$ cat src/rtl/wide_add_seq_if.sv
// Bundle of the request, adder-slice and result channels of the multi-precision add/sub sequencer.
// Both request and result channels transfer on a rising clk edge where valid && ready are both 1.
interface wide_add_seq_if #(
  parameter int WIDTH = 16,
  parameter int WORDS = 4
);
  // Once valid rises, the producer keeps valid and its payload unchanged
  // until the edge where ready is also 1. The consumer may raise or drop ready
  // at any time. The request transfers on in_valid/in_ready, and the result on out_valid/out_ready.
  logic                     in_valid;
  logic                     in_ready;
  logic [WIDTH*WORDS-1:0]   in_a;
  logic [WIDTH*WORDS-1:0]   in_b;
  logic                     in_cin;
  logic                     in_sub;

  logic [WIDTH-1:0]         add_a;
  logic [WIDTH-1:0]         add_b;
  logic                     add_cin;
  logic [WIDTH-1:0]         add_sum;
  logic                     add_cout;

  logic                     out_valid;
  logic                     out_ready;
  logic [WIDTH*WORDS-1:0]   out_sum;
  logic                     out_cout;
  logic                     out_vout;
  logic                     out_zero;

  modport master (
    output in_valid, in_a, in_b, in_cin, in_sub,
    input  in_ready,
    input  add_a, add_b, add_cin,
    output add_sum, add_cout,
    input  out_valid, out_sum, out_cout, out_vout, out_zero,
    output out_ready
  );

  modport slave (
    input  in_valid, in_a, in_b, in_cin, in_sub,
    output in_ready,
    output add_a, add_b, add_cin,
    input  add_sum, add_cout,
    output out_valid, out_sum, out_cout, out_vout, out_zero,
    input  out_ready
  );
endinterface

$ cat src/rtl/wide_add_seq.sv
// Multi-precision add/subtract sequencer: walks WIDTH*WORDS-bit operands through one external
// WIDTH-bit adder slice, LSW first, carrying between words in a register.
module wide_add_seq #(
  parameter int WIDTH = 16,
  parameter int WORDS = 4
) (
  input  logic              clk,
  input  logic              rst_n,
  wide_add_seq_if.slave     bus,
  output logic [1:0]        dbg_state
);
  localparam int FW   = WIDTH * WORDS;
  localparam int IDXW = (WORDS > 1) ? $clog2(WORDS) : 1;

  typedef enum logic [1:0] {
    S_IDLE = 2'd0,
    S_RUN  = 2'd1,
    S_DONE = 2'd2
  } state_t;

  state_t          state_q, state_d;
  logic [IDXW-1:0] idx_q, idx_d;
  logic            carry_q, carry_d;
  logic [FW-1:0]   a_q, a_d;
  logic [FW-1:0]   b_q, b_d;
  logic [FW-1:0]   r_q, r_d;
  logic            cout_q, cout_d;
  logic            vout_q, vout_d;
  logic            zero_q, zero_d;
  logic            in_ready_q, in_ready_d;
  logic            out_valid_q, out_valid_d;

  logic [WIDTH-1:0] cur_a, cur_b;
  logic [WIDTH-1:0] add_a_c, add_b_c;
  logic             add_cin_c;
  logic             last_word;

  always_comb begin
    state_d     = state_q;
    idx_d       = idx_q;
    carry_d     = carry_q;
    a_d         = a_q;
    b_d         = b_q;
    r_d         = r_q;
    cout_d      = cout_q;
    vout_d      = vout_q;
    zero_d      = zero_q;
    in_ready_d  = in_ready_q;
    out_valid_d = out_valid_q;
    add_a_c     = '0;
    add_b_c     = '0;
    add_cin_c   = 1'b0;
    cur_a       = '0;
    cur_b       = '0;

    // Word select via constant slices so idx never forms an out-of-range part-select.
    for (int w = 0; w < WORDS; w++) begin
      if (idx_q == IDXW'(w)) begin
        cur_a = a_q[w*WIDTH +: WIDTH];
        cur_b = b_q[w*WIDTH +: WIDTH];
      end
    end
    last_word = (idx_q == IDXW'(WORDS - 1));

    case (state_q)
      S_IDLE: begin
        if (bus.in_valid) begin
          a_d        = bus.in_a;
          b_d        = bus.in_sub ? ~bus.in_b : bus.in_b;
          carry_d    = bus.in_sub ? 1'b1 : bus.in_cin;
          idx_d      = '0;
          in_ready_d = 1'b0;
          state_d    = S_RUN;
        end
      end
      S_RUN: begin
        add_a_c   = cur_a;
        add_b_c   = cur_b;
        add_cin_c = carry_q;
        for (int w = 0; w < WORDS; w++) begin
          if (idx_q == IDXW'(w)) r_d[w*WIDTH +: WIDTH] = bus.add_sum;
        end
        carry_d = bus.add_cout;
        if (last_word) begin
          // Lower words already hold this op's result, so r_d is the complete sum here.
          idx_d       = '0;
          cout_d      = bus.add_cout;
          vout_d      = (a_q[FW-1] == b_q[FW-1]) && (bus.add_sum[WIDTH-1] != a_q[FW-1]);
          zero_d      = (r_d == '0);
          out_valid_d = 1'b1;
          state_d     = S_DONE;
        end else begin
          idx_d = idx_q + 1'b1;
        end
      end
      S_DONE: begin
        if (bus.out_ready) begin
          out_valid_d = 1'b0;
          in_ready_d  = 1'b1;
          state_d     = S_IDLE;
        end
      end
      default: begin
        state_d     = S_IDLE;
        idx_d       = '0;
        in_ready_d  = 1'b1;
        out_valid_d = 1'b0;
      end
    endcase
  end

  always_ff @(posedge clk or negedge rst_n) begin
    if (!rst_n) begin
      state_q     <= S_IDLE;
      idx_q       <= '0;
      carry_q     <= 1'b0;
      a_q         <= '0;
      b_q         <= '0;
      r_q         <= '0;
      cout_q      <= 1'b0;
      vout_q      <= 1'b0;
      zero_q      <= 1'b0;
      in_ready_q  <= 1'b1;
      out_valid_q <= 1'b0;
    end else begin
      state_q     <= state_d;
      idx_q       <= idx_d;
      carry_q     <= carry_d;
      a_q         <= a_d;
      b_q         <= b_d;
      r_q         <= r_d;
      cout_q      <= cout_d;
      vout_q      <= vout_d;
      zero_q      <= zero_d;
      in_ready_q  <= in_ready_d;
      out_valid_q <= out_valid_d;
    end
  end

  assign bus.add_a     = add_a_c;
  assign bus.add_b     = add_b_c;
  assign bus.add_cin   = add_cin_c;
  assign bus.in_ready  = in_ready_q;
  assign bus.out_valid = out_valid_q;
  assign bus.out_sum   = r_q;
  assign bus.out_cout  = cout_q;
  assign bus.out_vout  = vout_q;
  assign bus.out_zero  = zero_q;
  assign dbg_state     = state_q;
endmodule

$ cat src/flat_wrapper.sv
// flat-port wrapper written by rule: the top's interface ports become plain ports
module wide_add_seq_flat 
#(
  parameter int WIDTH = 16,
  parameter int WORDS = 4
)
  (clk, rst_n, dbg_state, bus_in_valid, bus_in_a, bus_in_b, bus_in_cin, bus_in_sub, bus_in_ready, bus_add_a, bus_add_b, bus_add_cin, bus_add_sum, bus_add_cout, bus_out_valid, bus_out_sum, bus_out_cout, bus_out_vout, bus_out_zero, bus_out_ready);
  wide_add_seq_if #(.WIDTH(WIDTH), .WORDS(WORDS)) bus_i ();
  input  logic clk;
  input  logic rst_n;
  output logic [1:0] dbg_state;
  input wire logic [$bits(bus_i.in_valid)-1:0] bus_in_valid;
  input wire logic [$bits(bus_i.in_a)-1:0] bus_in_a;
  input wire logic [$bits(bus_i.in_b)-1:0] bus_in_b;
  input wire logic [$bits(bus_i.in_cin)-1:0] bus_in_cin;
  input wire logic [$bits(bus_i.in_sub)-1:0] bus_in_sub;
  output wire logic [$bits(bus_i.in_ready)-1:0] bus_in_ready;
  output wire logic [$bits(bus_i.add_a)-1:0] bus_add_a;
  output wire logic [$bits(bus_i.add_b)-1:0] bus_add_b;
  output wire logic [$bits(bus_i.add_cin)-1:0] bus_add_cin;
  input wire logic [$bits(bus_i.add_sum)-1:0] bus_add_sum;
  input wire logic [$bits(bus_i.add_cout)-1:0] bus_add_cout;
  output wire logic [$bits(bus_i.out_valid)-1:0] bus_out_valid;
  output wire logic [$bits(bus_i.out_sum)-1:0] bus_out_sum;
  output wire logic [$bits(bus_i.out_cout)-1:0] bus_out_cout;
  output wire logic [$bits(bus_i.out_vout)-1:0] bus_out_vout;
  output wire logic [$bits(bus_i.out_zero)-1:0] bus_out_zero;
  input wire logic [$bits(bus_i.out_ready)-1:0] bus_out_ready;
  assign bus_i.in_valid = bus_in_valid;
  assign bus_i.in_a = bus_in_a;
  assign bus_i.in_b = bus_in_b;
  assign bus_i.in_cin = bus_in_cin;
  assign bus_i.in_sub = bus_in_sub;
  assign bus_in_ready = bus_i.in_ready;
  assign bus_add_a = bus_i.add_a;
  assign bus_add_b = bus_i.add_b;
  assign bus_add_cin = bus_i.add_cin;
  assign bus_i.add_sum = bus_add_sum;
  assign bus_i.add_cout = bus_add_cout;
  assign bus_out_valid = bus_i.out_valid;
  assign bus_out_sum = bus_i.out_sum;
  assign bus_out_cout = bus_i.out_cout;
  assign bus_out_vout = bus_i.out_vout;
  assign bus_out_zero = bus_i.out_zero;
  assign bus_i.out_ready = bus_out_ready;
  wide_add_seq #(.WIDTH(WIDTH), .WORDS(WORDS)) u_core (.clk(clk), .rst_n(rst_n), .bus(bus_i), .dbg_state(dbg_state));
endmodule
$ cat config.mk
export PLATFORM = asap7
export DESIGN_NAME = wide_add_seq_flat
export DESIGN_NICKNAME = d
export VERILOG_FILES = /design/src/rtl/wide_add_seq_if.sv /design/src/rtl/wide_add_seq.sv /design/src/flat_wrapper.sv
export SDC_FILE = /design/constraint.sdc
export NUM_CORES = 1
export LEC_CHECK = 0
export ABC_CLOCK_PERIOD_IN_PS = 941
export BUFFER_PORTS_ARGS = -buffer_cell BUFx2_ASAP7_75t_R
export CAP_MARGIN = 30
export CORE_ASPECT_RATIO = 1.5
export CORE_MARGIN = 0.75
export CORE_UTILIZATION = 60
export CORNER = WC
export DETAILED_ROUTE_END_ITERATION = 12
export HOLD_SLACK_MARGIN = 10.0
export PLACE_DENSITY_LB_ADDON = 0.15
export SLEW_MARGIN = 25
export SYNTH_ARGS = -nofsm -noshare
export SYNTH_HDL_FRONTEND = slang
export SYNTH_SLANG_ARGS = --single-unit
$ cat constraint.sdc
# times in ps, capacitances in fF
create_clock -name clk -period 941 [get_ports clk]
set_input_delay 47.05 -clock clk [delete_from_list [all_inputs] [get_ports clk]]
set_output_delay 47.05 -clock clk [all_outputs]
set_load 1 [all_outputs]
; After elaboration in Yosys (flattened, before gate mapping)
; Index checks and enable logic that the tools add are counted.
[totals]
ff_bits = 202
output_inout_bits = 104
word_cells = 74
[op_classes]
addsub = 1
n_eq_ne = 10
muxes = 36
bitwise = 4
n_reduce_logical = 12
[ops]
columns = cell, n
row1 = $mux 16, 18
row2 = $logic_not 64->1, 1
row3 = $mux 64, 1
row4 = $not 64->64, 1
row5 = $pmux 2 s3, 2
row6 = $mux 2, 5
row7 = $reduce_and 3->1, 3
row8 = $reduce_and 2->1, 4
row9 = $mux 1, 7
row10 = $eq 2x2->1 const B, 3
row11 = $pmux 1 s3, 2
row12 = $eq 2x1->1 const B, 2
row13 = $logic_not 2->1, 2
row14 = $ne 2x2->1 const B, 2
row15 = $not 1->1, 3
row16 = $add 2x1->2 const B, 1
row17 = $ne 2x1->1 const B, 1
row18 = $pmux 1 s2, 1
row19 = $reduce_bool 2->1, 1
row20 = $eq 1x1->1, 1
row21 = $logic_and 1x1->1, 1
row22 = $ne 1x1->1, 1

; Longest topological paths before layout
; Gate-level depths: netlist of run 1.
[depth]
word_depth = 6
depth_mapped = 8

; Worst setup path after synthesis of run 1
; No wires, ideal clock.
[synth_timing]
path_kind = flip-flop to flip-flop
from = reg u_core.idx_q[0]
to = reg u_core.zero_q (netlist: u_core.bus.out_zero)
arrival_time_ps = 422.4
required_ps = 908.0
path_slack_ps = 485.7
path_stages_with_launch = 9
synth_period_minus_slack_ps = 455.3
cell_sequence = DFFASRHQNx1 > BUFx4f > NAND2x1 > AND3x1 > AO21x1 > AND5x2 > AND5x2 > AO32x1 > BUFx3
[synth_between]
elab_chain_len = 4
[synth_rtl]
columns = item, line_no
row1 = start: declaration, wide_add_seq.sv:22  ; logic [IDXW-1:0] idx_q, idx_d;
row2 = start signal: assignment, wide_add_seq.sv:127  ; idx_q <= idx_d;
row3 = $eq 2x1->1 (tied with other cells), wide_add_seq.sv:81  ; if (idx_q == IDXW'(w)) r_d[w*WIDTH +: WIDTH] = bus.add_sum;
row4 = $mux 16, wide_add_seq.sv:81
row5 = $mux 16, wide_add_seq.sv:65  ; case (state_q)
row6 = $logic_not 64->1, wide_add_seq.sv:89  ; zero_d = (r_d == '0);
row7 = end signal: assignment, wide_add_seq.sv:134  ; zero_q <= zero_d;
row8 = end: declaration, wide_add_seq.sv:29  ; logic zero_q, zero_d;
; Several ways; a longest one is shown, not always the timed one. The select of a mux whose other input is x is not followed.
; A chain may end at the register's enable or synchronous reset.

; Worst setup path in the final report of run 1
[layout_timing]
from = reg u_core.idx_q[0]
to = out bus_add_a[11]
[layout_between]
elab_chain_len = 6
[layout_rtl]
columns = item, line_no
row1 = $logic_not 2->1, wide_add_seq.sv:58  ; if (idx_q == IDXW'(w)) begin
row2 = $mux 16 (3 in series), wide_add_seq.sv:58
row3 = $mux 16 (*), wide_add_seq.sv:58
row4 = $mux 16 (*), wide_add_seq.sv:65
row5 = end: declaration, flat_wrapper.sv:18  ; output wire logic [$bits(bus_i.add_a)-1:0] bus_add_a;
; Mark *: on every way between the ends. The rest lies on a longest branch, timed or not.

==> summary.md, run 1 <==
| Metric | Value |
|---|---|
| Die area | 324 um2 |
| Via count | 14200 |
| Fin nets | 2073 |
| Area contributors post-synth | DFFASRHQNx1 (47%), AO21x1 (7.6%), NAND2x1 (7.3%), OA21x2 (6.3%), OA211x2 (5.1%) |
| DP HPWL | 2690 um |
| Gate power share | 0.521 |
| CTS tree | done |
| Number of synthesis warnings | 1 |
| WL M3 | 2340 um |
| Largest net degree at the start of global routing | 97 |
| Critical Path Start Type | flip-flop |
| Cell count after placement | 1689 |
| Buffers and inverters on the worst path | 3 |
| Post-Synthesis Cells | 1159 |
| Crit path capture type | primary output |
| Slowest CP cell | DFFASRHQNx1 |
| Mean Syn Cell Area | 0.141 um2 |
| Initial Utilization | 0.607 |
| GRT Total Usage | 0.163 |
| Most used cells in the layout excluding fill and tap cells | BUFx2 (611), DFFASRHQNx1 (202), TIEHIx1 (202) |
| Tot Pwr | 1.20 mW |
| GRT overflow | 0 |
| Syn Std Cell Area | 163 um2 |
| Family with the most delay on the worst path | buffers and inverters |
| Root buffer cell | BUFx4 |
| Non-filler cells, final | 2084 |
| Area growth, synth to finish | 36.5% |
| Clock Sink Count | 202 |
| Core area | 269 um2 |
| Maximum VDD drop | 1.92 mV |
| Clk pin slew, worst setup/hold paths | 25 ps |
| Via-per-instance ratio | 6.80 |
| Max_slew headroom | 0.248 |
| Switching Share | 0.358 |
| Clock Latency Late Sink | 140 ps |
| # port buffers | 254 |
| I/O Pins | 255 |
| Share of cells above drive strength 1 | 0.498 |
| Critical Path Fanout Max | 51 |
| Final setup TNS | 0 ps |
| Crit Path Class | flip-flop to primary output |
| Clock Skew | 10.3 ps |
| Worst slew pin tran | 241 ps |
| Setup Fix Bufs, Post-CTS | 0 |
| Max_cap viols | 0 |
| Yosys top cell by area | DFFASRHQNx1 |
| Post-synth top area share | 0.470 |
| DIE WIDTH | 15.0 um |
| Slew Limit Fails | 0 |
| Worst min-delay path category | input pin to flip-flop |
| CTS H-tree lvls | 1 |
| Fin util | 0.828 |
| Die height | 21.7 um |
| Total wire length | 4480 um |
| Drt first pass iters | 4 |
| CP required | 894 ps |
| GP Congestion | 0.649 |
| NetSw | 428 uW |
| Antenna diode count | 0 |
| Netlist cell types | 35 |
| Tmin final | 730 ps |
| Final Cycle Share | 0.776 |
| Unrepaired setup endpoints after global routing | no |
| Internal | 767 uW |
| Vias in the first global route | 13300 |
| Clock power frac | 0.135 |
| Sequential share of the synthesized area | 0.470 |
| Routed Antenna Nets | 0 |
| Final Hold Fails | 0 |
| Wire per inst | 2.15 um |
| Commonest non-fill, non-tap cell in the layout | BUFx2 |
| Max Fclk | 1370 MHz |
| # rows | 74 |
| M2 wire length | 1260 um |
| CP peak stage delay | 139 ps |
| Crit path cell chain | BUFx5 > BUFx3 > NAND2x1 > OA211x2 > OA21x2 > BUFx2 |
| DR DRC count | 0 |
| CTS buffer count | 23 |
| CTS Hold Bufs | 343 |
| Sequential power share | 0.344 |
| M4 wire len | 563 um |
| Pleak | 2180 nW |
| Clk buf depth | 3 |
| First-pass GRT wire length | 6830 um |
| Number of synthesized register bits | 202 |
| Power per standard cell area | 5380 mW/mm2 |
| WP data arrival | 683 ps |
| DRT iter0 DRCs | 457 |
| Final setup viols | 0 |
| Outcome | complete, no violations |
## worst paths after layout
check                                                     end                             from  slack (ps)  cells after the start
max in group asynchronous     u_core.bus.in_ready$_DFFE_PN1P_                            rst_n         747                      6
min reg2reg                   u_core.bus.out_vout$_DFFE_PN0P_  u_core.bus.out_vout$_DFFE_PN0P_          87                      1
max                                             bus_add_a[11]      u_core.idx_q[0]$_DFFE_PN0P_         211                      6
max reg2reg                   u_core.bus.out_vout$_DFFE_PN0P_      u_core.idx_q[1]$_DFFE_PN0P_         346                      5
min                                 u_core.a_q[8]$_DFFE_PN0P_                      bus_in_a[8]          14                      5
min in group asynchronous  u_core.bus.out_sum[24]$_DFFE_PN0P_                            rst_n          36                      6
## layer usage
layer  share of wire  global-route usage
M7                 0                   0
M2              0.28               0.337
M4              0.13              0.0330
M5             0.071              0.0739
M3              0.52               0.357
M6                 0                   0
## final cells by class
type	count	area (um2)
Multi-Input combinational cell	719	73.0
Inverter	152	6.78
Fill cell	1125	46.1
Clock buffer	39	5.98
Sequential cell	202	76.6
Tap cell	148	4.32
Timing Repair Buffer	622	47.0
Tie cell	202	8.84
## through the flow
step	hold WS, ps	cell area (um2)	setup WS [ps]
after floorplan	4.21	172	486
final	14.3	223	211
after detailed placement	83.4	189	305
after global routing	10.2	223	194
after global placement	83.2	189	313
after CTS	10.3	220	156
## sequential cells by signal, summed over array words and instances (netlist names), 2 cells and up
signal,count
u_core.a_q,64
u_core.dbg_state,2
u_core.b_q,64
u_core.bus.out_sum,64
u_core.idx_q,2
## cell usage after synthesis, drive strengths merged
cell type,number
NOR2,74
AO33,1
DFFASRHQN,202
XNOR2,33
NAND2,136
BUF,85
INV,152
OA22,1
OR3,4
OR5,1
AO21,142
AND5,5
TIEHI,1
AOI21,2
OR4,4
OAI21,3
XOR2,32
AOI22,1
OAI22,2
AND3,25
OR2,2
OA21,101
AO22,4
AO32,9
AND4,9
AND2,57
OA211,71
## power by group through the flow
| stage | clock, mW | sequential (mW) | combinational [mW] |
|---|---|---|---|
| 2_1_floorplan | 0 | 0.397 | 0.458 |
| 3_3_place_gp | 0 | 0.412 | 0.556 |
| 3_5_place_dp | 0 | 0.413 | 0.561 |
| 4_1_cts | 0.161 | 0.410 | 0.601 |
| 5_1_grt | 0.167 | 0.416 | 0.648 |
| 6_report | 0.161 | 0.412 | 0.624 |
## tightest hold or removal path, delay by kind of cell
| family | cells | cell delay [ps] |
|---|---|---|
| buf+inv | 4 | 102 |
| compound gates | 1 | 29 |
## cells by family (layout without fill, tap and decap cells)
family	count (synthesis)	in the layout	synth area share
AOI/OAI and AO/OA	337	337	0.208
DFF	202	202	0.470
buffers and inverters	237	813	0.0819
other	1	202	0.000268
xor gates and xnor gates	65	65	0.0640
and+or+nand+nor	317	317	0.176
(Power assumes the default switching activity.)
==> run 2: changes to the inputs <==
Settings changed: ABC_CLOCK_PERIOD_IN_PS 941 to 750, CORE_UTILIZATION 60 to 57.
Clock period 941 ps to 750 ps, I/O delays scaled along.
==> run 2 against run 1 <==
Clock skew is 0.85 ps lower. Wire length rose by 10%. Setup slack got worse by 140 ps. Worst hold slack improved by 3.0 ps. Final cell count increased by 7.0%. Register-to-register slack worse by 150 ps. Final area is 4.8% higher. Power increased by 28%. Via count increased by 6.0%. Clock power rose by 24%. Critical path depth shrank 1. Critical endpoint is now bus_add_b[12].
==> summary.md, run 2 (synthesis results as in run 1) <==
| Metric | Value |
|---|---|
| Worst slew pin tran | 242 ps (was 241 ps) |
| Multi-input gate area | 73.0 um2 (unchanged) |
| Final Cycle Share | 0.900 |
| Share of cells above drive strength 1 | 0.532 (was 0.498) |
| Max_cap viols | 0 (unchanged) |
| Final setup viols | 0 (unchanged) |
| Critical Path Start Type | flip-flop (unchanged) |
| Setup Fix Bufs, Post-CTS | 0 (unchanged) |
| Via count | 15000 (was 14200) |
| Routed Antenna Nets | 0 (unchanged) |
| Critical Path Fanout Max | 34 (was 51) |
| Crit path capture type | primary output (unchanged) |
| Sequential cell area | 76.6 um2 (unchanged) |
| Die area | 340 um2 (was 324 um2) |
| M2 usage | 0.318 (was 0.337) |
| Via-per-instance ratio | 6.74 (was 6.80) |
| Final Hold Fails | 0 (unchanged) |
| # port buffers | 254 (unchanged) |
| Commonest non-fill, non-tap cell in the layout | BUFx2 (unchanged) |
| Vias in the first global route | 13300 (about the same) |
| GR peak layer | M3 (unchanged) |
| Fin nets | 2213 (was 2073) |
| # rows | 76 (was 74) |
| Clk pin slew, worst setup/hold paths | 24 ps (was 25 ps) |
| Clk buf depth | 3 (unchanged) |
| GRT Total Usage | 0.160 (was 0.163) |
| CP required | 713 ps (was 894 ps) |
| Number of fill cells in the layout | 1120 (was 1125) |
| Largest net degree at the start of global routing | 92 (was 97) |
| Antenna diode count | 0 (unchanged) |
| Root buffer cell | BUFx4 (unchanged) |
| Tmin final | 675 ps |
| DR DRC count | 0 (unchanged) |
| DRT iter0 DRCs | 458 (was 457) |
| WP data arrival | 637 ps (was 683 ps) |
| Final setup TNS | 0 ps (unchanged) |
| I/O Pins | 255 (unchanged) |
| CTS H-tree lvls | 1 (unchanged) |
| Placed cell areas | 190 um2 (was 189 um2) |
| Core area | 283 um2 (was 269 um2) |
| Initial Utilization | 0.577 (was 0.607) |
| Power per standard cell area | 6600 mW/mm2 (was 5380 mW/mm2) |
| Area growth, synth to finish | 43.1% (was 36.5%) |
| Pleak | 2340 nW (was 2180 nW) |
| Die height | 22.2 um (was 21.7 um) |
| Crit Path Class | flip-flop to primary output (unchanged) |
| CTS Hold Bufs | 348 (was 343) |
| Hold Worst Slack | 17.3 ps (was 14.3 ps) |
| Fin util | 0.825 (was 0.828) |
| Fin area | 233 um2 (was 223 um2) |
| Outcome | complete, no violations (unchanged) |
| Drt first pass iters | 4 (unchanged) |
| Maximum VDD drop | 2.67 mV (was 1.92 mV) |
| DP HPWL | 2790 um (was 2690 um) |
| M4 wire len | 650 um (was 563 um) |
| Worst min-delay path category | input pin to flip-flop (unchanged) |
| M4 usage | 0.0325 (was 0.0330) |
| Clock Sink Count | 202 (unchanged) |
| Tot Pwr | 1.54 mW (was 1.20 mW) |
| Slew Limit Fails | 0 (unchanged) |
| WL M3 | 2630 um (was 2340 um) |
| CTS buffer count | 24 (was 23) |
| Most used cells in the layout excluding fill and tap cells | BUFx2 (751), DFFASRHQNx1 (202), TIEHIx1 (202) (was BUFx2 (611), DFFASRHQNx1 (202), TIEHIx1 (202)) |
| Max Fclk | 1480 MHz |
| M2 wire length | 1330 um (was 1260 um) |
| Clock Latency Late Sink | 141 ps (was 140 ps) |
| Max_slew headroom | 0.242 (was 0.248) |
| GP Congestion | 0.674 (was 0.649) |
| Wire per inst | 2.22 um (was 2.15 um) |
| Total wire length | 4950 um (was 4480 um) |
| CTS tree | done (unchanged) |
| Unrepaired setup endpoints after global routing | no (unchanged) |
| DIE WIDTH | 15.3 um (was 15.0 um) |
| Clock Skew | 9.42 ps (was 10.3 ps) |
| First-pass GRT wire length | 6820 um (was 6830 um) |
| Grt M3 use | 0.355 (was 0.357) |
| GRT overflow | 0 (unchanged) |
==> run 2: changes by cell type in the layout (fill, tap and decap cells not counted), sizes merged <==
cell     delta
BUF       +140
CKINVDC     +1
==> run 2: cell type report <==
cell class | instances | area share
Sequential cell | 202 | 0.328
Multi-Input combinational cell | 719 | 0.313
Timing Repair Buffer | 761 | 0.247
Tie cell | 202 | 0.0379
Inverter | 152 | 0.0291
Clock buffer | 40 | 0.0245
Tap cell | 152 | 0.0190
Clock inverter | 1 | 0.00138
==> run 2: worst max-delay path, cell delays in order (launching register included) <==
cell and delay, ps:
DFFASRHQNx1 164, INVx2 55, BUFx2 97, OA211x2 102, OA21x2 41, BUFx2 31
==> run 2: per-layer routing <==
| layer | part of all wire | vias up |
|---|---|---|
| M1 | - | 5366 |
| M4 | 0.13 | 251 |
| M5 | 0.059 | 10 |
| M7 | 0.0087 | - |
| M3 | 0.53 | 1446 |
| M2 | 0.27 | 7938 |
| M6 | 0.00020 | 8 |
==> run 2: per-stage QoR <==
step | worst slack [ps] | std cells
floorplan | 295 | 1360
global placement | 209 | 1694
detailed placement | 209 | 1696
CTS | 85.8 | 2085
global route | 53.8 | 2229
finish | 75.0 | 2229
==> run 2: final timing paths <==
path	to	slack [ps]	cells past startpoint	from
max reg2reg	u_core.a_q[62]$_DFFE_PN0P_	192	5	u_core.dbg_state[0]$_DFFE_PN0P_
min in group asynchronous	u_core.a_q[63]$_DFFE_PN0P_	30	6	rst_n
min	u_core.b_q[15]$_DFFE_PN0P_	17	5	bus_in_b[15]
max in group asynchronous	u_core.bus.in_ready$_DFFE_PN1P_	580	6	rst_n
max	bus_add_b[12]	75	5	u_core.idx_q[1]$_DFFE_PN0P_
min reg2reg	u_core.bus.out_valid$_DFFE_PN0P_	86	1	u_core.bus.out_valid$_DFFE_PN0P_
==> run 2: where the power goes <==
| group | switching (mW) | leakage, nW | internal [mW] |
|---|---|---|---|
| Combinational | 0.377 | 1750 | 0.441 |
| Sequential | 0.0919 | 488 | 0.427 |
| Clock | 0.0881 | 105 | 0.110 |
| Total | 0.557 | 2340 | 0.979 |
==> run 3: changes to the inputs <==
Settings changed: REMOVE_ABC_BUFFERS set to 1.
==> run 3 against run 2 <==
Die area unchanged. Clock skew grew 1.8 ps. Register-to-register slack worse by 9.8 ps. Sequential power decreased by 0.8%. Setup slack improved by 43 ps. Final cell count up 0.40%. Critical path depth did not move. Wire length shrank 1.6%. Final area increased by 0.62%. Via count rose by 0.59%. Fmax grew 6.9%. Clock-buffer cell count rose by 2. Largest cell class unchanged. Highest routed layer is now M6.
==> summary.md, run 3 (synthesis results as in run 1) <==
| Metric | Value |
|---|---|
| Outcome | complete, no violations (unchanged) |
| Clk buf depth | 3 (unchanged) |
| Die area | 340 um2 (unchanged) |
| Vias in the first global route | 13200 (was 13300) |
| Critical path startpoint | u_core.idx_q[0]$_DFFE_PN0P_ (was u_core.idx_q[1]$_DFFE_PN0P_) |
| # rows | 76 (unchanged) |
| Root buffer cell | BUFx4 (unchanged) |
| Clock Latency Late Sink | 141 ps (about the same) |
| Family with the most delay on the worst path | buffers and inverters (unchanged) |
| Slew Limit Fails | 0 (unchanged) |
| Crit Path Class | flip-flop to primary output (unchanged) |
| Min-Delay Endpoint | u_core.bus.out_vout$_DFFE_PN0P_ (was u_core.b_q[15]$_DFFE_PN0P_) |
| GRT Total Usage | 0.157 (was 0.160) |
| RR Startpoint | u_core.dbg_state[0]$_DFFE_PN0P_ (unchanged) |
| Wire per inst | 2.17 um (was 2.22 um) |
| Setup Fix Bufs, Post-CTS | 0 (unchanged) |
| Initial Utilization | 0.577 (unchanged) |
| Max Fclk | 1580 MHz (was 1480 MHz) |
| Drt first pass iters | 4 (unchanged) |
| DRT iter0 DRCs | 416 (was 458) |
| Worst Min Path Start | bus_add_sum[15] (was bus_in_b[15]) |
| Max_slew headroom | 0.272 (was 0.242) |
| DIE WIDTH | 15.3 um (unchanged) |
| Routed Antenna Nets | 0 (unchanged) |
| WP data arrival | 594 ps (was 637 ps) |
| Area growth, synth to finish | 44.0% (was 43.1%) |
| Reg-to-reg endpoint | u_core.bus.out_sum[40]$_DFFE_PN0P_ (was u_core.a_q[62]$_DFFE_PN0P_) |
| Tmin final | 632 ps (was 675 ps) |
| Fin worst setup slack | 118 ps (was 75.0 ps) |
| Unrepaired setup endpoints after global routing | no (unchanged) |
| Final Cycle Share | 0.842 (was 0.900) |
| Via count | 15100 (was 15000) |
| Antenna diode count | 0 (unchanged) |
| Multi-input gate area | 73.0 um2 (unchanged) |
| Slowest CP cell | DFFASRHQNx1 (unchanged) |
| DP HPWL | 2580 um (was 2790 um) |
| Max_cap viols | 0 (unchanged) |
| Number of fill cells in the layout | 1115 (was 1120) |
| Pleak | 2380 nW (was 2340 nW) |
| Fin nets | 2221 (was 2213) |
| DR DRC count | 0 (unchanged) |
| Critical Path Start Type | flip-flop (unchanged) |
| GP Congestion | 0.591 (was 0.674) |
| Clock Sink Count | 202 (unchanged) |
| Clk pin slew, worst setup/hold paths | 23 ps (was 24 ps) |
| Worst min-delay path category | input pin to flip-flop (unchanged) |
| Total wire length | 4870 um (was 4950 um) |
| CP peak stage delay | 144 ps (was 164 ps) |
| Crit path cell chain | BUFx3 > NAND2x1 > OA211x2 > OA21x2 > BUFx2 (was INVx2 > BUFx2 > OA211x2 > OA21x2 > BUFx2) |
| Sequential cell area | 76.6 um2 (unchanged) |
| Buffers and inverters on the worst path | 2 (was 3) |
| Die height | 22.2 um (unchanged) |
| Power per standard cell area | 6630 mW/mm2 (was 6600 mW/mm2) |
| Fin area | 235 um2 (was 233 um2) |
| Most used cells in the layout excluding fill and tap cells | BUFx2 (756), DFFASRHQNx1 (202), TIEHIx1 (202) (was BUFx2 (751), DFFASRHQNx1 (202), TIEHIx1 (202)) |
| Crit path capture type | primary output (unchanged) |
| CTS Hold Bufs | 351 (was 348) |
| Largest net degree at the start of global routing | 86 (was 92) |
| CTS H-tree lvls | 1 (unchanged) |
| Placed cell areas | 190 um2 (about the same) |
| Worst slew pin tran | 233 ps (was 242 ps) |
| Clock Skew | 11.2 ps (was 9.42 ps) |
| CP required | 713 ps (about the same) |
| Hold depth | 5 (unchanged) |
| I/O Pins | 255 (unchanged) |
| Maximum VDD drop | 3.05 mV (was 2.67 mV) |
| CTS tree | done (unchanged) |
| Commonest non-fill, non-tap cell in the layout | BUFx2 (unchanged) |
| Pre-CTS setup slack | 199 ps (was 209 ps) |
| Final setup TNS | 0 ps (unchanged) |
| CTS buffer count | 24 (unchanged) |
| Via-per-instance ratio | 6.75 (was 6.74) |
| Share of cells above drive strength 1 | 0.535 (was 0.532) |
| First-pass GRT wire length | 6720 um (was 6820 um) |
| Flop-to-flop setup slack | 182 ps (was 192 ps) |
| Critical Path Fanout Max | 44 (was 34) |
| # port buffers | 254 (unchanged) |
| Final setup viols | 0 (unchanged) |
| Final Hold Fails | 0 (unchanged) |
| GRT overflow | 0 (unchanged) |
| Worst R2R Path Depth | 6 (was 5) |
| Core area | 283 um2 (unchanged) |
[run 3: cell count changes in the layout (fill, tap and decap cells not counted), sizes merged]
cell     before  now
BUF         801  811
CKINVDC       1    0
[run 3: per-layer routing]
| layer | routed length, um | share of wire | global-route usage | vias up |
|---|---|---|---|---|
| M5 | 206 | 0.042 | 0.0456 | 4 |
| M4 | 654 | 0.13 | 0.0319 | 244 |
| M1 | - | - | - | 5383 |
| M2 | 1340 | 0.28 | 0.334 | 7980 |
| M7 | 0 | 0 | 0 | - |
| M6 | 1 | 0.00021 | 0 | 0 |
| M3 | 2660 | 0.55 | 0.353 | 1497 |
[run 3: worst max path at each step]
stage	slack (ps)	end	depth (start not counted)
after floorplan	-497	u_core.bus.out_zero$_DFFE_PN0P_	6
after global placement	207	u_core.bus.out_zero$_DFFE_PN0P_	6
after detailed placement	199	u_core.bus.out_zero$_DFFE_PN0P_	6
after CTS	100	bus_add_b[8]	5
after global routing	98	bus_add_b[13]	5
final	118	bus_add_b[13]	5
[run 3: layout make-up]
cell class	instances	share of cell area
Clock buffer	42	0.0273
Timing Repair Buffer	769	0.250
Multi-Input combinational cell	719	0.311
Tie cell	202	0.0377
Sequential cell	202	0.326
Tap cell	152	0.0189
Inverter	152	0.0289
[run 3: power breakdown]
part / switching, mW / internal [mW] / leakage (nW) / total, mW
clock network: 0.0880 / 0.125 / 118 / 0.213
registers: 0.0880 / 0.427 / 488 / 0.515
logic: 0.381 / 0.445 / 1770 / 0.828
total: 0.557 / 0.996 / 2380 / 1.56
[run 3: tightest hold or removal path, stage by stage]
cell and delay [ps]:
BUFx2 24, BUFx2 43, NAND2x1 22, OA211x2 40, AOI21x1 12
[run 3: stage by stage]
stage | instances | power [mW] | hold slack [ps] | util
finish | 2238 | 1.56 | 16.4 | 0.830
global route | 2238 | 1.60 | 11.2 | 0.830
CTS | 2090 | 1.50 | -42.6 | 0.787
detailed placement | 1697 | 1.23 | 73.9 | 0.673
global placement | 1695 | 1.21 | 73.7 | 0.671
floorplan | 1275 | 1.09 | -5.34 | -
